==> config.mk <==
export PLATFORM = ihp-sg13g2
export DESIGN_NAME = ro_pair_comparator
export DESIGN_NICKNAME = d
export VERILOG_FILES = /design/src/rtl/ro_puf_pkg.sv /design/src/rtl/ro_edge_counter.sv /design/src/rtl/ro_pair_comparator.sv
export SDC_FILE = /design/constraint.sdc
export NUM_CORES = 1
export LEC_CHECK = 0
export ABC_CLOCK_PERIOD_IN_PS = 1150
export BUFFER_PORTS_ARGS = -buffer_cell sg13g2_buf_2
export CORE_ASPECT_RATIO = 0.6
export CORE_MARGIN = 25
export CORE_UTILIZATION = 54
export CTS_CLUSTER_SIZE = 7
export DETAILED_ROUTE_END_ITERATION = 6
export PLACE_DENSITY_LB_ADDON = 0.12
export SLEW_MARGIN = 20
export SYNTH_ARGS = -nofsm -noshare
export SYNTH_HDL_FRONTEND = slang
export SYNTH_SLANG_ARGS = --single-unit
==> constraint.sdc <==
create_clock -name clk -period 1.15 [get_ports clk]
set_input_delay 0.23 -clock clk [delete_from_list [all_inputs] [get_ports clk]]
set_output_delay 0.23 -clock clk [all_outputs]
set_load 0.05 [all_outputs]
==> src/rtl/ro_puf_pkg.sv <==
// Shared types and default constants for the RO-PUF measurement stage.
package ro_puf_pkg;

    typedef enum logic [1:0] {
        IDLE    = 2'd0,
        SETTLE  = 2'd1,
        MEASURE = 2'd2,
        COMPARE = 2'd3
    } state_t;

    localparam int DEF_CNT_W         = 16;
    localparam int DEF_WINDOW_CYCLES = 1024;
    localparam int DEF_SETTLE_CYCLES = 4;

    // Larger of two integers, used to size the shared cycle timer.
    function automatic int max_int(input int a, input int b);
        return (a > b) ? a : b;
    endfunction

endpackage

==> src/rtl/ro_edge_counter.sv <==
// Synchronises one ring-oscillator output, detects its rising edges and
// counts them in a saturating counter while count_en is high.
module ro_edge_counter
    import ro_puf_pkg::*;
#(
    parameter int CNT_W = DEF_CNT_W
) (
    input  logic             clk,
    input  logic             rst_n,
    input  logic             ro_in,
    input  logic             clear,
    input  logic             count_en,
    output logic [CNT_W-1:0] count
);

    localparam logic [CNT_W-1:0] CNT_ZERO = {CNT_W{1'b0}};
    localparam logic [CNT_W-1:0] CNT_ONE  = {{(CNT_W-1){1'b0}}, 1'b1};
    localparam logic [CNT_W-1:0] CNT_MAX  = {CNT_W{1'b1}};

    logic             sync1_r;
    logic             sync2_r;
    logic             sync3_r;
    logic             rise_s;
    logic [CNT_W-1:0] count_r;

    // Two-flop synchroniser plus one history flop for edge detection.
    always_ff @(posedge clk or negedge rst_n) begin
        if (!rst_n) begin
            sync1_r <= 1'b0;
            sync2_r <= 1'b0;
            sync3_r <= 1'b0;
        end else begin
            sync1_r <= ro_in;
            sync2_r <= sync1_r;
            sync3_r <= sync2_r;
        end
    end

    // Rising edge seen on the synchronised oscillator signal.
    always_comb begin
        rise_s = sync2_r & ~sync3_r;
    end

    // Saturating edge counter; holds at all-ones instead of wrapping.
    always_ff @(posedge clk or negedge rst_n) begin
        if (!rst_n) begin
            count_r <= CNT_ZERO;
        end else if (clear) begin
            count_r <= CNT_ZERO;
        end else if (count_en && rise_s && (count_r != CNT_MAX)) begin
            count_r <= count_r + CNT_ONE;
        end else begin
            count_r <= count_r;
        end
    end

    assign count = count_r;

endmodule

==> src/rtl/ro_pair_comparator.sv <==
// Enables an oscillator pair, counts each one's edges over a fixed window
// after a settling period, and registers which one was faster.
module ro_pair_comparator
    import ro_puf_pkg::*;
#(
    parameter int CNT_W         = DEF_CNT_W,
    parameter int WINDOW_CYCLES = DEF_WINDOW_CYCLES,
    parameter int SETTLE_CYCLES = DEF_SETTLE_CYCLES
) (
    input  logic             clk,
    input  logic             rst_n,
    input  logic             start,
    input  logic             ro_a,
    input  logic             ro_b,
    output logic             ro_en,
    output logic             busy,
    output logic             done,
    output logic             response,
    output logic             tie,
    output logic [CNT_W-1:0] count_a,
    output logic [CNT_W-1:0] count_b
);

    localparam int TMR_W = $clog2(max_int(WINDOW_CYCLES, SETTLE_CYCLES) + 1);

    localparam logic [TMR_W-1:0] TMR_ZERO    = {TMR_W{1'b0}};
    localparam logic [TMR_W-1:0] TMR_ONE     = {{(TMR_W-1){1'b0}}, 1'b1};
    localparam logic [TMR_W-1:0] SETTLE_LAST = TMR_W'(SETTLE_CYCLES - 1);
    localparam logic [TMR_W-1:0] WINDOW_LAST = TMR_W'(WINDOW_CYCLES - 1);
    localparam logic [CNT_W-1:0] CNT_ZERO    = {CNT_W{1'b0}};

    state_t           state_r;
    logic [TMR_W-1:0] timer_r;
    logic             ro_en_r;
    logic             busy_r;
    logic             done_r;
    logic             response_r;
    logic             tie_r;
    logic [CNT_W-1:0] count_a_r;
    logic [CNT_W-1:0] count_b_r;

    logic             clear_s;
    logic             count_en_s;
    logic [CNT_W-1:0] work_a_s;
    logic [CNT_W-1:0] work_b_s;

    // Working counters clear on the accepted start and only count in MEASURE.
    always_comb begin
        clear_s    = (state_r == IDLE) && start;
        count_en_s = (state_r == MEASURE);
    end

    ro_edge_counter #(.CNT_W(CNT_W)) u_cnt_a (
        .clk      (clk),
        .rst_n    (rst_n),
        .ro_in    (ro_a),
        .clear    (clear_s),
        .count_en (count_en_s),
        .count    (work_a_s)
    );

    ro_edge_counter #(.CNT_W(CNT_W)) u_cnt_b (
        .clk      (clk),
        .rst_n    (rst_n),
        .ro_in    (ro_b),
        .clear    (clear_s),
        .count_en (count_en_s),
        .count    (work_b_s)
    );

    // Measurement sequencer with cycle timer and registered result outputs.
    always_ff @(posedge clk or negedge rst_n) begin
        if (!rst_n) begin
            state_r    <= IDLE;
            timer_r    <= TMR_ZERO;
            ro_en_r    <= 1'b0;
            busy_r     <= 1'b0;
            done_r     <= 1'b0;
            response_r <= 1'b0;
            tie_r      <= 1'b0;
            count_a_r  <= CNT_ZERO;
            count_b_r  <= CNT_ZERO;
        end else begin
            done_r <= 1'b0;
            case (state_r)
                IDLE: begin
                    if (start) begin
                        state_r <= SETTLE;
                        timer_r <= TMR_ZERO;
                        ro_en_r <= 1'b1;
                        busy_r  <= 1'b1;
                    end else begin
                        ro_en_r <= 1'b0;
                        busy_r  <= 1'b0;
                    end
                end
                SETTLE: begin
                    if (timer_r == SETTLE_LAST) begin
                        state_r <= MEASURE;
                        timer_r <= TMR_ZERO;
                    end else begin
                        timer_r <= timer_r + TMR_ONE;
                    end
                end
                MEASURE: begin
                    if (timer_r == WINDOW_LAST) begin
                        state_r <= COMPARE;
                        timer_r <= TMR_ZERO;
                        ro_en_r <= 1'b0;
                    end else begin
                        timer_r <= timer_r + TMR_ONE;
                    end
                end
                COMPARE: begin
                    state_r    <= IDLE;
                    busy_r     <= 1'b0;
                    done_r     <= 1'b1;
                    count_a_r  <= work_a_s;
                    count_b_r  <= work_b_s;
                    response_r <= (work_a_s > work_b_s);
                    tie_r      <= (work_a_s == work_b_s);
                end
                default: begin
                    state_r <= IDLE;
                    timer_r <= TMR_ZERO;
                    ro_en_r <= 1'b0;
                    busy_r  <= 1'b0;
                end
            endcase
        end
    end

    assign ro_en    = ro_en_r;
    assign busy     = busy_r;
    assign done     = done_r;
    assign response = response_r;
    assign tie      = tie_r;
    assign count_a  = count_a_r;
    assign count_b  = count_b_r;

endmodule

==> ihp-sg13g2_excerpts/config.mk <==
# Excerpt of ihp-sg13g2/config.mk
# A value set with ?= is a default, which the design's own settings replace.
export DONT_USE_CELLS += \
sg13g2_lgcp_1 \
sg13g2_sighold \
sg13g2_slgcp_1 \
sg13g2_dfrbp_2
export CORE_MARGIN ?= 17.5
export PLACE_DENSITY ?= 0.65
export MIN_ROUTING_LAYER    ?= Metal2
export MAX_ROUTING_LAYER    ?= Metal5
==> ihp-sg13g2_excerpts/tech.lef <==
# Excerpt of ihp-sg13g2/lef/sg13g2_tech.lef
LAYER Metal2
  TYPE ROUTING ;
  DIRECTION VERTICAL ;
  PITCH 0.48 ;
  WIDTH 0.20 ;
END Metal2
LAYER Metal3
  TYPE ROUTING ;
  DIRECTION HORIZONTAL ;
  PITCH 0.42 ;
  WIDTH 0.20 ;
END Metal3
LAYER Metal4
  TYPE ROUTING ;
  DIRECTION VERTICAL ;
  PITCH 0.48 ;
  WIDTH 0.20 ;
END Metal4
LAYER Metal5
  TYPE ROUTING ;
  DIRECTION HORIZONTAL ;
  PITCH 0.42 ;
  WIDTH 0.20 ;
END Metal5
# Excerpt of ihp-sg13g2/lef/sg13g2_stdcell.lef
SITE CoreSite
  CLASS CORE ;
  SIZE 0.48 BY 3.78 ;
END CoreSite
==> ihp-sg13g2_excerpts/setRC.tcl <==
# Excerpt of ihp-sg13g2/setRC.tcl
# kohm/um and pF/um, for estimates until the routed wires are extracted.
set_layer_rc -layer Metal2 -resistance 2.53519E-03 -capacitance 1.69121E-04
set_layer_rc -layer Metal3 -resistance 1.54329E-03 -capacitance 1.82832E-04
set_layer_rc -layer Metal4 -resistance 6.31424E-04 -capacitance 1.66454E-04
set_layer_rc -layer Metal5 -resistance 6.84051E-04 -capacitance 8.57431E-05
set_wire_rc -signal -resistance 2.07259E-03 -capacitance 1.73072E-04
set_wire_rc -clock -resistance 2.48603E-03 -capacitance 1.44812E-04
==> ihp-sg13g2_excerpts/cells.lib <==
/* An excerpt, not the whole library; the values are those that the flow read. Cells: for some kinds
   of gate, the type with the most total area after synthesis of run 1. It also covers part of the
   worst setup path after layout of run 1. Some of that path's arcs have their delay table, in full.
   Other cells, attributes and tables are omitted. */
/* ihp-sg13g2/lib/sg13g2_stdcell_typ_1p20V_25C.lib */
library (sg13g2_stdcell_typ_1p20V_25C) {
  delay_model : table_lookup;
  capacitive_load_unit (1,pf);
  leakage_power_unit : "1pW";
  time_unit : "1ns";
  voltage_unit : "1V";
  nom_temperature : 25;
  nom_voltage : 1.2;
  operating_conditions (sg13g2_stdcell_typ_1p20V_25C) {
    process : 1;
    temperature : 25;
    voltage : 1.2;
  }
  lu_table_template (TIMING_DELAY_7x7ds1) {
    variable_1 : input_net_transition;
    variable_2 : total_output_net_capacitance;
  }
  cell (sg13g2_buf_2) {
    area : 9.072;
    pin (X) {
      direction : "output";
      function : "A";
      timing () {
        related_pin : "A";
        timing_sense : positive_unate;
        timing_type : combinational;
        cell_rise (TIMING_DELAY_7x7ds1) {
          index_1 ("0.0186, 0.0966, 0.174, 0.3294, 0.6408, 1.263, 2.5074");
          index_2 ("0.001, 0.0468, 0.078, 0.1296, 0.216, 0.36, 0.6");
          values ( \
            "0.0560683, 0.126202, 0.169967, 0.241918, 0.362315, 0.562233, 0.895548", \
            "0.0935084, 0.164723, 0.20844, 0.280341, 0.400506, 0.601202, 0.934418", \
            "0.117733, 0.190429, 0.234213, 0.306203, 0.42641, 0.626761, 0.960431", \
            "0.152792, 0.229717, 0.272788, 0.344359, 0.46425, 0.664215, 0.997503", \
            "0.200937, 0.287749, 0.330368, 0.401223, 0.520785, 0.719891, 1.05289", \
            "0.26609, 0.368462, 0.411913, 0.48229, 0.601108, 0.800279, 1.13212", \
            "0.354724, 0.48041, 0.528316, 0.600564, 0.719995, 0.917843, 1.24889" \
          );
        }
      }
    }
    pin (A) {
      direction : "input";
      capacitance : 0.00261926;
    }
  }
  cell (sg13g2_dfrbpq_1) {
    area : 48.9888;
    cell_leakage_power : 510.516;
    pin (Q) {
      direction : "output";
      function : "IQ";
    }
    pin (CLK) {
      direction : "input";
      capacitance : 0.00276968;
    }
    pin (D) {
      direction : "input";
      capacitance : 0.00141962;
    }
    pin (RESET_B) {
      direction : "input";
      capacitance : 0.00508666;
    }
    ff (IQ,IQN) {
      clear : "RESET_B'";
      clocked_on : "CLK";
      next_state : "D";
    }
  }
  cell (sg13g2_dfrbpq_2) {
    area : 50.8032;
    pin (Q) {
      direction : "output";
      function : "IQ";
      timing () {
        related_pin : "CLK";
        timing_sense : non_unate;
        timing_type : rising_edge;
        cell_rise (TIMING_DELAY_7x7ds1) {
          index_1 ("0.0186, 0.0966, 0.174, 0.3294, 0.6408, 1.263, 2.5074");
          index_2 ("0.001, 0.0468, 0.078, 0.1296, 0.216, 0.36, 0.6");
          values ( \
            "0.167479, 0.239245, 0.282804, 0.354412, 0.474129, 0.673521, 1.006", \
            "0.205028, 0.276785, 0.320311, 0.392013, 0.511729, 0.711206, 1.04357", \
            "0.230715, 0.302456, 0.345941, 0.417511, 0.537241, 0.736556, 1.0695", \
            "0.269105, 0.340814, 0.384362, 0.455974, 0.575667, 0.774967, 1.10725", \
            "0.3243, 0.396061, 0.439583, 0.511148, 0.630938, 0.830225, 1.16242", \
            "0.400433, 0.47233, 0.515871, 0.587529, 0.707205, 0.906748, 1.23883", \
            "0.502744, 0.575123, 0.618683, 0.690349, 0.810033, 1.00941, 1.34157" \
          );
        }
      }
    }
    pin (CLK) {
      direction : "input";
      capacitance : 0.00277906;
    }
    pin (D) {
      direction : "input";
      capacitance : 0.00142328;
    }
    pin (RESET_B) {
      direction : "input";
      capacitance : 0.00513072;
    }
    ff (IQ,IQN) {
      clear : "RESET_B'";
      clocked_on : "CLK";
      next_state : "D";
    }
  }
  cell (sg13g2_mux2_1) {
    area : 18.144;
    cell_leakage_power : 246.339;
    pin (X) {
      direction : "output";
      function : "(!S*A0)+(S*A1)";
    }
    pin (A0) {
      direction : "input";
      capacitance : 0.00278055;
    }
    pin (A1) {
      direction : "input";
      capacitance : 0.00288461;
    }
    pin (S) {
      direction : "input";
      capacitance : 0.00505031;
    }
  }
  cell (sg13g2_nor2_1) {
    area : 7.2576;
    pin (Y) {
      direction : "output";
      function : "!(A+B)";
      timing () {
        related_pin : "B";
        timing_sense : negative_unate;
        timing_type : combinational;
        cell_rise (TIMING_DELAY_7x7ds1) {
          index_1 ("0.0186, 0.0966, 0.174, 0.3294, 0.6408, 1.263, 2.5074");
          index_2 ("0.001, 0.0234, 0.039, 0.0648, 0.108, 0.18, 0.3");
          values ( \
            "0.0354437, 0.167884, 0.257977, 0.406183, 0.654438, 1.06774, 1.75696", \
            "0.0583183, 0.203188, 0.293381, 0.442158, 0.690831, 1.10461, 1.79402", \
            "0.0706742, 0.236449, 0.327929, 0.476635, 0.725244, 1.14, 1.82824", \
            "0.0875366, 0.294866, 0.395804, 0.54924, 0.798443, 1.21217, 1.90141", \
            "0.110238, 0.382659, 0.507416, 0.682432, 0.944948, 1.36212, 2.05097", \
            "0.139966, 0.503209, 0.664244, 0.885028, 1.19355, 1.64636, 2.34522", \
            "0.178398, 0.659607, 0.878351, 1.16965, 1.5666, 2.11326, 2.89652" \
          );
        }
      }
    }
    pin (A) {
      direction : "input";
      capacitance : 0.00304068;
    }
    pin (B) {
      direction : "input";
      capacitance : 0.00291906;
    }
  }
  cell (sg13g2_o21ai_1) {
    area : 9.072;
    cell_leakage_power : 126.64;
    pin (Y) {
      direction : "output";
      function : "!((A1+A2)*B1)";
    }
    pin (A1) {
      direction : "input";
      capacitance : 0.00337155;
    }
    pin (A2) {
      direction : "input";
      capacitance : 0.0033406;
    }
    pin (B1) {
      direction : "input";
      capacitance : 0.00320963;
    }
  }
}
# Word level (Yosys, flattened, before mapping)
# Cells that the tools add are included.
dict set report totals {
  ff_bits 88
  word_cells 67
}
dict set report classes {
  n_addsub 3
  magnitude_cmp 1
  eq_ne 11
  muxes 17
  bitwise 4
  n_reduce_logical 14
}
# cell n
set ops {}
lappend ops {{$mux 16} 4}
lappend ops {{$mux 11} 3}
lappend ops {{$pmux 11 s3} 1}
lappend ops {{$add 16x1->16 const B} 2}
lappend ops {{$ne 16x16->1 const B} 2}
lappend ops {{$eq 16x16->1} 1}
lappend ops {{$gt 16x16->1} 1}
lappend ops {{$add 11x1->11 const B} 1}
lappend ops {{$eq 11x10->1 const B} 1}
lappend ops {{$eq 11x2->1 const B} 1}
lappend ops {{$pmux 2 s4} 1}
lappend ops {{$reduce_bool 2->1} 4}
lappend ops {{$mux 2} 3}
lappend ops {{$ne 2x2->1 const B} 3}
lappend ops {{$logic_and 1x1->1} 5}
lappend ops {{$eq 2x2->1 const B} 2}
lappend ops {{$pmux 1 s2} 2}
lappend ops {{$reduce_and 2->1} 2}
lappend ops {{$mux 1} 3}
lappend ops {{$reduce_and 3->1} 1}
lappend ops {{$reduce_bool 3->1} 1}
lappend ops {{$and 1x1->1} 2}
lappend ops {{$eq 2x1->1 const B} 1}
lappend ops {{$logic_not 2->1} 1}
lappend ops {{$not 1->1} 2}

# Logic depth before layout (Yosys ltp)
# Gate-level depths: netlist of run 1.
dict set report logic_depth {
  word_depth 6
  depth_mapped 8
}

# Hierarchy
# From an unflattened synthesis of run 1, not the netlist that was laid out.
dict set report hier_totals {
  cells_unflattened 490
  hier_area_um2 8317.0
}
# module instances cells_each area_per_inst_um2 seq_area_each_um2
set by_module_without_submodules {}
lappend by_module_without_submodules {ro_pair_comparator 1 290 4876.9 2449.4}
lappend by_module_without_submodules {ro_edge_counter 2 100 1720.1 930.8}

# Worst setup path after synthesis of run 1
# No wires, ideal clock.
dict set report synth_path {
  kind {register to register}
  from {register u_cnt_b.count_r[1] (netlist: u_cnt_b.count[1])}
  to {register u_cnt_b.count_r[10] (netlist: u_cnt_b.count[10])}
  arrival_time_ns 1.071
  required_ns 1.028
  path_slack_ns -0.043
  path_stages_with_launch 8
  synth_period_minus_slack_ns 1.193
  cell_sequence {dfrbpq_1 -> buf_16 -> nand4_1 -> or3_1 -> nor3_2 -> nand3_1 -> xor2_1 -> nor2_1}
}
dict set report synth_via {
  elab_chain_cells 3
  elab_cells_between_ends 6
}
# element line_no
set synth_rtl {}
lappend synth_rtl {{start: declaration} ro_edge_counter.sv:24} ;# logic [CNT_W-1:0] count_r;
lappend synth_rtl {{start signal: assignment} ro_edge_counter.sv:51} ;# count_r <= count_r + CNT_ONE;
lappend synth_rtl {{start signal: assignment} ro_edge_counter.sv:53} ;# count_r <= count_r;
lappend synth_rtl {{$add 16x1->16 or $ne 16x16->1 (tied branches)} {ro_edge_counter.sv:51, ro_edge_counter.sv:50}}
lappend synth_rtl {{$mux 16 or $logic_and 1x1->1 (tied branches)} ro_edge_counter.sv:50} ;# end else if (count_en && rise_s && (count_r != CNT_MAX)) begin
lappend synth_rtl {{$mux 16 or $reduce_bool 2->1 (tied branches)} n/a}
# Parallel ways exist; a longest one is shown, timed or not. The select of a mux whose other input is x is not followed.
# A chain may end at the register's enable or synchronous reset.

# Final worst setup path of run 1
dict set report layout_path {
  from {register u_cnt_b.count_r[3] (netlist: u_cnt_b.count[3])}
  to {register u_cnt_b.count_r[9] (netlist: u_cnt_b.count[9])}
}
# The elaborated chain is that of the path after synthesis.

# Use of the excerpt's cells after synthesis of run 1
# cell n area_um2
set synth_cell_usage {}
lappend synth_cell_usage {dfrbpq_1 88 4311.0}
lappend synth_cell_usage {o21ai_1 42 381.0}
lappend synth_cell_usage {mux2_1 20 362.9}
lappend synth_cell_usage {nor2_1 39 283.0}
lappend synth_cell_usage {buf_2 13 117.9}
lappend synth_cell_usage {{other types (30)} 279 2959.1}
lappend synth_cell_usage {{all cells} 481 8415.0}

# Slew, load and delay along the final worst setup path of run 1
# With extracted wires. A load is pins plus wire; the timer also models wire resistance, so a delay can differ from the table's value at that load.
dict set report layout_launch {
  kind {register to register}
  launch_clk_at_ns 0.2907
}
# cell pins edges wire_delay_in_ns in_slew_ns fanout output_load_pF arc_delay_ns t_out_ns
set layout_path_arcs {}
lappend layout_path_arcs {dfrbpq_2 CLK->Q rise->rise 0.0000 0.0274 2 0.0122 0.1891 0.4798}
lappend layout_path_arcs {nand4_1 D->Y rise->fall 0.0002 0.0385 1 0.0100 0.1610 0.6411}
lappend layout_path_arcs {buf_4 A->X fall->fall 0.0001 0.1423 3 0.0123 0.1225 0.7637}
lappend layout_path_arcs {or3_1 C->X fall->fall 0.0002 0.0290 2 0.0098 0.1459 0.9098}
lappend layout_path_arcs {nor3_2 B->Y fall->rise 0.0001 0.0535 2 0.0130 0.1295 1.0394}
lappend layout_path_arcs {buf_2 A->X rise->rise 0.0003 0.1159 2 0.0134 0.1189 1.1586}
lappend layout_path_arcs {buf_2 A->X rise->rise 0.0002 0.0412 2 0.0126 0.0847 1.2435}
lappend layout_path_arcs {nand2_2 B->Y rise->fall 0.0002 0.0370 1 0.0056 0.0496 1.2934}
lappend layout_path_arcs {xor2_1 B->X fall->fall 0.0000 0.0470 1 0.0036 0.0994 1.3927}
lappend layout_path_arcs {nor2_1 B->Y fall->rise 0.0000 0.0544 1 0.0041 0.0652 1.4580}
dict set report layout_capture {
  arrival_time_ns 1.4580
  required_ns 1.3215
  path_slack_ns -0.1365
}

==> impl_results.md, run 1 <==
* Outcome: finished with violations
* Violated checks: fanout limit, setup timing
* Remaining global-route overflow at 0
* Die W at 211 um
* Max clock buf depth at 2
* Pins over their slew limit at 0
* First-pass iteration count of the detailed router at 4
* Net count after synthesis at 486
* Io pins at 42
* Final ANT Viol Nets at 0
* Detailed placement HPWL at 13000 um
* Setup ws final at -0.137 ns
* CP peak stage delay at 0.19 ns
* Synth top area cells: dfrbpq_1, o21ai_1, mux2_1, nand2_1, xor2_1
* Starting DRT DRC Count at 234
* Clock buffer count from CTS at 17
* Syn. warnings at 1
* Routed vias/inst at 5.93
* Final wirelength at 16600 um
* Synth Area per Inst at 17.5 um2
* Most frequent CP cell: buf_2
* DP Area at 0.00930 mm2
* Final instance area at 0.0104 mm2
* CTS tree: built
* Peak Freq at 777 MHz
* Synth Instances at 481
* Worst min path class: primary input to asynchronous set/reset pin
* Rows at 25
* Fill cell count at 700
* Vias in the first global route at 4054
* Tapcells at 0
* Sinks on Clock Net at 88
* Port bufs at 41
* Reg2reg end: u_cnt_b.count[9]$_DFFE_PN0P_
* R2R Setup Slk at -0.14 ns
* Share of cells above drive strength 1 at 22.2%
* Crit-path max FO at 3
* CP arrival at 1.46 ns
* Final setup fails at 30
* Htree depth at 4
* Initial antenna violation count at 0
* Residual DRC count at 0
* Critical Path RT at 1.32 ns
* Largest net degree at the start of global routing at 17
* Critical path, cell by cell: nand4_1 -> buf_4 -> or3_1 -> nor3_2 -> buf_2 -> buf_2 -> nand2_2 -> xor2_1 -> nor2_1
* Pins over their fanout limit at 1
* Worst setup SP type: flip-flop
* Vert. Die Dim at 147 um
* Clock-pin slew on the worst setup and hold paths at 0.03 ns
* Worst-margin pin slew at 0.213 ns
* Family with the most delay on the worst path: simple AND/OR/NAND/NOR gates
* Ys flop type: dfrbpq_1
* Yosys reg bits at 88
* Area of the mapped netlist at 0.00842 mm2
* GPL Wtd Cong at 0.511
* # nets final at 635
* Crit path buffers/inverters at 3
* Cell with the most instances after synthesis: dfrbpq_1
* Slew margin rel. at 91.5%
* Crit share post-route at 112%
* Max cap viols at 0
* Post-synthesis sequential area ratio at 51.2%
* Pleak at 374 nW
* Area leader, netlist: dfrbpq_1
* Commonest cells post-synth: dfrbpq_1, nand2_1, o21ai_1
* Number of inserted diodes at 0
* Area delta synth->final at 24.1%
* Final-report hold violation count at 0
* First-pass GRT wire length at 26200 um
* Hold slack at 0.178 ns
* Critical path class: flip-flop to flip-flop
* Overall Global Routing Usage at 7.28%
* Reg2reg start: u_cnt_b.count[3]$_DFFE_PN0P_
* Post-synthesis cell type count at 35
* CORE AREA at 0.0152 mm2
* CTS root buf: buf_8
* Share of the synthesized area in the top cell type at 51.2%
* Critical Path Slowest Stage Cell: dfrbpq_2
* Detailed-route via count at 3771
* Final Skew at 0.00601 ns
* Endpoint type of the worst setup path: flip-flop
* Worst-case vdd ir drop at 11700 uV
* Reg2reg path depth at 9
* Die Footprint at 0.0310 mm2
* Overall Power at 7.49 mW
* Pwr dens at 717 mW/mm2
* Drt wl/cell at 26.2 um
* Worst skew pair latency at 0.30 ns
* RSZ-0062 raised after global routing: yes
* Final min period at 1.29 ns
* Initial core utilization at 55.5%
-- cells in the final DEF, fill, tap and decap left out, types with 2 or more instances in the layout --
cell           instances
and4_1                 6
buf_16                16
dfrbpq_1              82
a22oi_1                4
inv_1                 33
nand2_2                6
a21oi_2                2
dfrbpq_2               6
buf_8                 12
or2_1                  4
nor2b_1                8
xor2_1                21
nor4_2                 6
dlygate4sd3_1          2
mux2_1                20
nor3_1                 4
nor2_1                37
buf_4                  5
buf_1                 88
nand3b_1               3
xnor2_1               20
nand2b_2               2
nand2b_1              14
nor2b_2                2
o21ai_1               42
nand4_1               12
nand3_1               15
buf_2                 72
nor2_2                 3
a221oi_1              17
nor3_2                 6
nand2_1               40
a21oi_1               17
nor4_1                 2
and4_2                 2
-- layout make-up --
type	count	area, um2	share of cell area, %
clock buffers	17	749	7.17
repair buffers	178	1660	15.9
inverters	25	136	1.30
flip-flops and latches	88	4320	41.4
multi-input cells	320	3540	33.9
clock inverters	8	43.5	0.417
-- per-layer routing --
layer   GRT usage (%)  wire, um  up-vias
Metal1              -         -     2014
Metal5              0         0        -
Metal2           16.2      8130     1711
Metal3           13.2      8290       46
Metal4              0       234        0
-- cells by family (layout without fill, tap and decap cells) --
logic type	Yosys count	after routing	synth area share, %
AND/OR/NAND/NOR	175	175	18.5
flip-flops	88	88	51.2
multiplexers	21	21	4.55
buffers and inverters	73	228	8.43
XOR/XNOR	41	41	7.07
AO/OA/AOI/OAI	83	83	10.2
-- per-stage QoR --
step | setup slack, ns | setup TNS [ns] | cells | util (%)
floorplan | -0.00728 | -0.00728 | 481 | -
global placement | -0.0646 | -0.468 | 597 | 61.4
detailed placement | -0.129 | -0.997 | 597 | 61.4
CTS | -0.0989 | -1.22 | 628 | 67.6
global route | -0.216 | -4.26 | 636 | 68.9
finish | -0.137 | -1.85 | 636 | 68.9
-- state kept, by name, summed over array words and instances (netlist names) --
signal,cells
busy,1
count_a,16
count_b,16
done,1
response,1
ro_en,1
state_r,2
tie,1
timer_r,11
u_cnt_a.count,16
u_cnt_a.sync1_r,1
u_cnt_a.sync2_r,1
u_cnt_a.sync3_r,1
u_cnt_b.count,16
u_cnt_b.sync1_r,1
u_cnt_b.sync2_r,1
u_cnt_b.sync3_r,1
-- power by group --
part / internal (mW) / switching (mW)
Clock: 2.10 / 0.947
Sequential: 4.12 / 0.0286
Combinational: 0.124 / 0.170
-- worst max path at each step --
stage	start	endpoint	slack, ns	cells past startpoint
2_1_floorplan	u_cnt_b.count[0]$_DFFE_PN0P_	u_cnt_b.count[10]$_DFFE_PN0P_	-0.007	7
3_3_place_gp	state_r[1]$_DFFE_PN0P_	u_cnt_b.count[6]$_DFFE_PN0P_	-0.06	8
3_5_place_dp	u_cnt_a.count[12]$_DFFE_PN0P_	response$_DFFE_PN0P_	-0.13	7
4_1_cts	u_cnt_b.count[3]$_DFFE_PN0P_	u_cnt_b.count[10]$_DFFE_PN0P_	-0.1	8
5_1_grt	u_cnt_b.count[3]$_DFFE_PN0P_	u_cnt_b.count[10]$_DFFE_PN0P_	-0.22	8
6_report	u_cnt_b.count[3]$_DFFE_PN0P_	u_cnt_b.count[9]$_DFFE_PN0P_	-0.14	9
-- timing repair --
item	CTS	global route
endpoints found under the hold margin	0	2
resized for setup	18	32
hold buffers	0	2
pin swaps	24	22
setup buffers	6	10
setup endpoints to repair	29	68
No activity file was read; power rests on OpenSTA's default activity.
==> run 2: changes to the inputs <==
--- a/config.mk
+++ b/config.mk
@@ -7,12 +7,12 @@
 export LEC_CHECK = 0
 export ABC_CLOCK_PERIOD_IN_PS = 1150
 export BUFFER_PORTS_ARGS = -buffer_cell sg13g2_buf_2
-export CORE_ASPECT_RATIO = 0.6
 export CORE_MARGIN = 25
 export CORE_UTILIZATION = 54
 export CTS_CLUSTER_SIZE = 7
 export DETAILED_ROUTE_END_ITERATION = 6
 export PLACE_DENSITY_LB_ADDON = 0.12
+export SKIP_LAST_GASP = 1
 export SLEW_MARGIN = 20
 export SYNTH_ARGS = -nofsm -noshare
 export SYNTH_HDL_FRONTEND = slang
==> impl_results.md, run 2 (synthesis results as in run 1) <==
* CTS root buf: buf_4 (was buf_8)
* CP arrival at 1.44 ns (was 1.46 ns)
* Final wirelength at 15800 um (was 16600 um)
* Rows at 32 (was 25)
* Outcome: finished with violations (unchanged)
* Final Skew at 0.0127 ns (was 0.00601 ns)
* Final setup fails at 12 (was 30)
* Pwr dens at 623 mW/mm2 (was 717 mW/mm2)
* Worst setup SP type: flip-flop (unchanged)
* Hold slack at 0.198 ns (was 0.178 ns)
* Io pins at 42 (unchanged)
* Detailed-route via count at 3811 (was 3771)
* Starting DRT DRC Count at 195 (was 234)
* Worst-margin pin slew at 0.245 ns (was 0.213 ns)
* Setup ws final at -0.0767 ns (was -0.137 ns)
* Residual DRC count at 0 (unchanged)
* Remaining global-route overflow at 0 (unchanged)
* Initial antenna violation count at 0 (unchanged)
* Vert. Die Dim at 175 um (was 147 um)
* Max clock buf depth at 2 (unchanged)
* Detailed placement HPWL at 12000 um (was 13000 um)
* Drt wl/cell at 24.3 um (was 26.2 um)
* DP Cell Count at 602 (was 597)
* First-pass iteration count of the detailed router at 4 (unchanged)
* Htree depth at 4 (unchanged)
* Crit share post-route at 107% (was 112%)
* Clock buffer count from CTS at 17 (unchanged)
* Final min period at 1.23 ns (was 1.29 ns)
* CTS tree: built (unchanged)
* Max cap viols at 0 (unchanged)
* Setup TNS Final at -0.209 ns (was -1.85 ns)
* Sinks on Clock Net at 88 (unchanged)
* Number of inserted diodes at 0 (unchanged)
* Worst-case vdd ir drop at 13500 uV (was 11700 uV)
* Final ANT Viol Nets at 0 (unchanged)
* Pleak at 368 nW (was 374 nW)
* Violated checks: fanout limit, setup timing (unchanged)
* Critical Path RT at 1.37 ns (was 1.32 ns)
* Crit-path max FO at 4 (was 3)
* GPL Wtd Cong at 0.500 (was 0.511)
* Pins over their slew limit at 0 (unchanged)
* Most frequent cells in the layout: buf_1, dfrbpq_1, buf_2 (unchanged)
* Die Footprint at 0.0306 mm2 (was 0.0310 mm2)
* Routed vias/inst at 5.86 (was 5.93)
* Commonest non-fill, non-tap cell in the layout: buf_1 (unchanged)
* Peak Freq at 815 MHz (was 777 MHz)
* Worst skew pair latency at 0.34 ns (was 0.30 ns)
* Vias in the first global route at 3809 (was 4054)
* Port bufs at 41 (unchanged)
* RSZ-0062 raised after global routing: yes (unchanged)
* Critical path class: flip-flop to flip-flop (unchanged)
* First-pass GRT wire length at 24800 um (was 26200 um)
* # nets final at 649 (was 635)
* Worst min path class: flip-flop to flip-flop (was primary input to asynchronous set/reset pin)
* Fill cell count at 753 (was 700)
* CORE AREA at 0.0150 mm2 (was 0.0152 mm2)
* Clock-pin slew on the worst setup and hold paths at 0.04 ns (was 0.03 ns)
* Die W at 175 um (was 211 um)
* Area delta synth->final at 19.9% (was 24.1%)
* Share of cells above drive strength 1 at 21.5% (was 22.2%)
* Initial core utilization at 56.0% (was 55.5%)
* Pins over their fanout limit at 1 (unchanged)
* Overall Global Routing Usage at 6.97% (was 7.28%)
* Largest net degree at the start of global routing at 17 (unchanged)
* Slew margin rel. at 90.2% (was 91.5%)
* Final cell count without fillers at 650 (was 636)
* Tapcells at 0 (unchanged)
* Final-report hold violation count at 0 (unchanged)
* Endpoint type of the worst setup path: flip-flop (unchanged)
==> run 2: path summary, 6_finish.rpt <==
kind / slack, ns / cells past startpoint / end / start
setup reg to reg: -0.08 / 6 / tie$_DFFE_PN0P_ / u_cnt_b.count[4]$_DFFE_PN0P_
min in group asynchronous: 0.23 / 2 / timer_r[1]$_DFFE_PN0P_ / rst_n
hold / removal: 0.20 / 0 / u_cnt_b.sync2_r$_DFF_PN0_ / u_cnt_b.sync1_r$_DFF_PN0_
setup / recovery: -0.08 / 6 / tie$_DFFE_PN0P_ / u_cnt_b.count[4]$_DFFE_PN0P_
hold reg to reg: 0.20 / 0 / u_cnt_b.sync2_r$_DFF_PN0_ / u_cnt_b.sync1_r$_DFF_PN0_
max in group asynchronous: 0.65 / 3 / count_a[6]$_DFFE_PN0P_ / rst_n
==> run 2: per-layer routing <==
| metal | wire length, um | global-route usage, % |
|---|---|---|
| Metal2 | 8810 | 18.1 |
| Metal3 | 6670 | 10.6 |
| Metal4 | 311 | 0 |
| Metal5 | 0 | 0 |
==> run 2: worst max-delay path, stage by stage (launching register included) <==
cell      delay [ns]
dfrbpq_2        0.20
xor2_1          0.11
nor4_2          0.19
nand4_1         0.21
buf_2           0.13
nor4_2          0.15
a21o_1          0.11
==> run 2: through the flow <==
step | power [mW] | util (%) | instance area, um2 | setup WS, ns
final | 6.29 | 67.1 | 10100 | -0.0767
after global routing | 6.48 | 67.1 | 10100 | -0.144
after CTS | 6.31 | 65.6 | 9860 | -0.0320
after detailed placement | 4.43 | 61.4 | 9240 | -0.159
after global placement | 4.42 | 61.4 | 9230 | -0.0695
after floorplan | 4.34 | - | 8420 | -0.00728
==> run 2: repair_timing <==
item,CTS,global route
hold buffers,2,0
setup buffers,7,14
hold endpoints to repair,2,0
resized for setup,20,37
pin swaps,18,30
setup endpoints to repair,37,45
==> run 2: layout make-up <==
type / count / area (um2) / area share (%)
clock buffers: 17 / 392 / 3.88
clock inverters: 8 / 43.5 / 0.431
inverters: 25 / 136 / 1.35
multi-input cells: 320 / 3540 / 35.1
flip-flops and latches: 88 / 4330 / 43.0
repair buffers: 192 / 1650 / 16.3
==> run 2: where the power goes <==
| group | switching [mW] | internal [mW] |
|---|---|---|
| clock | 0.796 | 1.07 |
| combinational | 0.167 | 0.116 |
| sequential | 0.0259 | 4.11 |
| total | 0.989 | 5.30 |
==> run 3: changes to the inputs <==
--- a/config.mk
+++ b/config.mk
@@ -7,10 +7,13 @@
 export LEC_CHECK = 0
 export ABC_CLOCK_PERIOD_IN_PS = 1150
 export BUFFER_PORTS_ARGS = -buffer_cell sg13g2_buf_2
+export CELL_PAD_IN_SITES_DETAIL_PLACEMENT = 1
+export CELL_PAD_IN_SITES_GLOBAL_PLACEMENT = 2
 export CORE_MARGIN = 25
-export CORE_UTILIZATION = 54
+export CORE_UTILIZATION = 37
 export CTS_CLUSTER_SIZE = 7
 export DETAILED_ROUTE_END_ITERATION = 6
+export GPL_ROUTABILITY_DRIVEN = 0
 export PLACE_DENSITY_LB_ADDON = 0.12
 export SKIP_LAST_GASP = 1
 export SLEW_MARGIN = 20
==> impl_results.md, run 3 (synthesis results as in run 1) <==
* Max clock buf depth at 2 (unchanged)
* Io pins at 42 (unchanged)
* Largest net degree at the start of global routing at 17 (unchanged)
* Pins over their fanout limit at 1 (unchanged)
* Die Footprint at 0.0403 mm2 (was 0.0306 mm2)
* Initial core utilization at 38.0% (was 56.0%)
* Htree depth at 4 (unchanged)
* Tapcells at 0 (unchanged)
* RSZ-0062 raised after global routing: yes (unchanged)
* Final wirelength at 18000 um (was 15800 um)
* Setup TNS Final at -1.18 ns (was -0.209 ns)
* Violated checks: fanout limit, setup timing (unchanged)
* Final Skew at 0.00454 ns (was 0.0127 ns)
* Hold slack at 0.195 ns (was 0.198 ns)
* Family with the most delay on the worst path: buffers and inverters (was simple AND/OR/NAND/NOR gates)
* Die W at 201 um (was 175 um)
* Sinks on Clock Net at 88 (unchanged)
* Vert. Die Dim at 201 um (was 175 um)
* Share of cells above drive strength 1 at 22.4% (was 21.5%)
* Worst-case vdd ir drop at 14900 uV (was 13500 uV)
* CP peak stage delay at 0.19 ns (was 0.21 ns)
* Number of inserted diodes at 0 (unchanged)
* R2R Setup Slk at -0.09 ns (was -0.08 ns)
* Overall Global Routing Usage at 6.17% (was 6.97%)
* Pleak at 731 nW (was 368 nW)
* First-pass GRT wire length at 28100 um (was 24800 um)
* Most frequent CP cell: buf_1 (was nor4_2)
* Crit path buffers/inverters at 5 (was 1)
* Crit share post-route at 108% (was 107%)
* Area delta synth->final at 26.3% (was 19.9%)
* Final min period at 1.24 ns (was 1.23 ns)
* Vias in the first global route at 4255 (was 3809)
* Slew margin rel. at 91.5% (was 90.2%)
* Final setup fails at 26 (was 12)
* CORE AREA at 0.0221 mm2 (was 0.0150 mm2)
* # nets final at 663 (was 649)
* CTS root buf: buf_8 (was buf_4)
* Reg2reg path depth at 10 (was 6)
* Final-report hold violation count at 0 (unchanged)
* Final instance area at 0.0106 mm2 (was 0.0101 mm2)
* Reg2reg start: u_cnt_b.count[0]$_DFFE_PN0P_ (was u_cnt_b.count[4]$_DFFE_PN0P_)
* Initial antenna violation count at 0 (unchanged)
* First-pass iteration count of the detailed router at 4 (unchanged)
* Max cap viols at 0 (unchanged)
* Clock buffer count from CTS at 17 (unchanged)
* Starting DRT DRC Count at 197 (was 195)
* Clock-pin slew on the worst setup and hold paths at 0.03 ns (was 0.04 ns)
* Worst min path class: flip-flop to flip-flop (unchanged)
* Detailed placement HPWL at 13700 um (was 12000 um)
* Worst-margin pin slew at 0.214 ns (was 0.245 ns)
* Fill cell count at 1506 (was 753)
* Drt wl/cell at 27.1 um (was 24.3 um)
* Endpoint type of the worst setup path: flip-flop (unchanged)
* CTS tree: built (unchanged)
* Residual DRC count at 0 (unchanged)
* Routed vias/inst at 5.95 (was 5.86)
* Crit-path max FO at 5 (was 4)
* Reg2reg end: u_cnt_b.count[0]$_DFFE_PN0P_ (was tie$_DFFE_PN0P_)
* Pins over their slew limit at 0 (unchanged)
* CP arrival at 1.43 ns (was 1.44 ns)
* Setup ws final at -0.0932 ns (was -0.0767 ns)
* Pwr dens at 711 mW/mm2 (was 623 mW/mm2)
* Worst skew pair latency at 0.30 ns (was 0.34 ns)
* DP Area at 0.00936 mm2 (was 0.00924 mm2)
* Port bufs at 41 (unchanged)
* Rows at 39 (was 32)
* Hold Path Sink: u_cnt_b.sync2_r$_DFF_PN0_ (unchanged)
* Critical Path Slowest Stage Cell: dfrbpq_2 (was nand4_1)
* Min-Delay Path Depth at 0 (unchanged)
* Detailed-route via count at 3950 (was 3811)
* Final ANT Viol Nets at 0 (unchanged)
* Outcome: finished with violations (unchanged)
* Critical Path RT at 1.33 ns (was 1.37 ns)
* HP Start: u_cnt_b.sync1_r$_DFF_PN0_ (unchanged)
* Peak Freq at 804 MHz (was 815 MHz)
* Critical path, cell by cell: nand4_1 -> buf_4 -> buf_1 -> buf_2 -> nor3_2 -> a21oi_2 -> buf_8 -> buf_1 -> xnor2_1 -> nor2_1 (was xor2_1 -> nor4_2 -> nand4_1 -> buf_2 -> nor4_2 -> a21o_1)
* Worst setup SP type: flip-flop (unchanged)
* Most frequent cells in the layout: buf_1, dfrbpq_1, buf_2 (unchanged)
* Commonest non-fill, non-tap cell in the layout: buf_1 (unchanged)
* Critical path class: flip-flop to flip-flop (unchanged)
* Remaining global-route overflow at 0 (unchanged)
-- run 3: worst max path at each step --
stage / start / endpoint / depth (start not counted)
floorplan: u_cnt_b.count[0]$_DFFE_PN0P_ / u_cnt_b.count[10]$_DFFE_PN0P_ / 7
global placement: u_cnt_a.count[7]$_DFFE_PN0P_ / u_cnt_a.count[10]$_DFFE_PN0P_ / 7
detailed placement: u_cnt_a.count[6]$_DFFE_PN0P_ / tie$_DFFE_PN0P_ / 6
CTS: u_cnt_b.count[2]$_DFFE_PN0P_ / u_cnt_b.count[11]$_DFFE_PN0P_ / 7
global route: u_cnt_a.count[2]$_DFFE_PN0P_ / u_cnt_a.count[6]$_DFFE_PN0P_ / 8
finish: u_cnt_b.count[0]$_DFFE_PN0P_ / u_cnt_b.count[0]$_DFFE_PN0P_ / 10
-- run 3: metal layers --
layer,vias to the layer above,global-route usage [%],routed length [um]
Metal5,-,0,0
Metal1,2084,-,-
Metal4,0,0,155
Metal2,1830,15.7,10100
Metal3,36,9.66,7680
-- run 3: power by group --
group | switching, mW | internal [mW] | total (mW)
registers | 0.0278 | 4.12 | 4.15
logic | 0.176 | 0.124 | 0.300
clock network | 1.01 | 2.10 | 3.11
total | 1.21 | 6.35 | 7.56
-- run 3: timing repair --
item,4_1_cts,5_1_grt
pin swaps,25,32
setup endpoints to repair,45,63
setup buffers,14,16
gates resized for setup,23,36
hold buffers,0,2
hold endpoints to repair,0,2
-- run 3: final cells by class --
| type | count | area [um2] | area share, % |
|---|---|---|---|
| clock buffers | 17 | 749 | 7.05 |
| flip-flops and latches | 88 | 4330 | 40.8 |
| inverters | 25 | 136 | 1.28 |
| repair buffers | 206 | 1830 | 17.2 |
| clock inverters | 8 | 43.5 | 0.410 |
| multi-input cells | 320 | 3540 | 33.3 |
-- run 3: metrics by stage --
| stage | util [%] | power [mW] | instances | worst slack, ns |
|---|---|---|---|---|
| finish | 48.0 | 7.56 | 664 | -0.0932 |
| global route | 48.0 | 7.78 | 664 | -0.163 |
| CTS | 46.8 | 7.58 | 649 | -0.0366 |
| detailed placement | 42.3 | 4.44 | 611 | -0.175 |
| global placement | 42.3 | 4.44 | 611 | -0.114 |
| floorplan | - | 4.34 | 481 | -0.00728 |
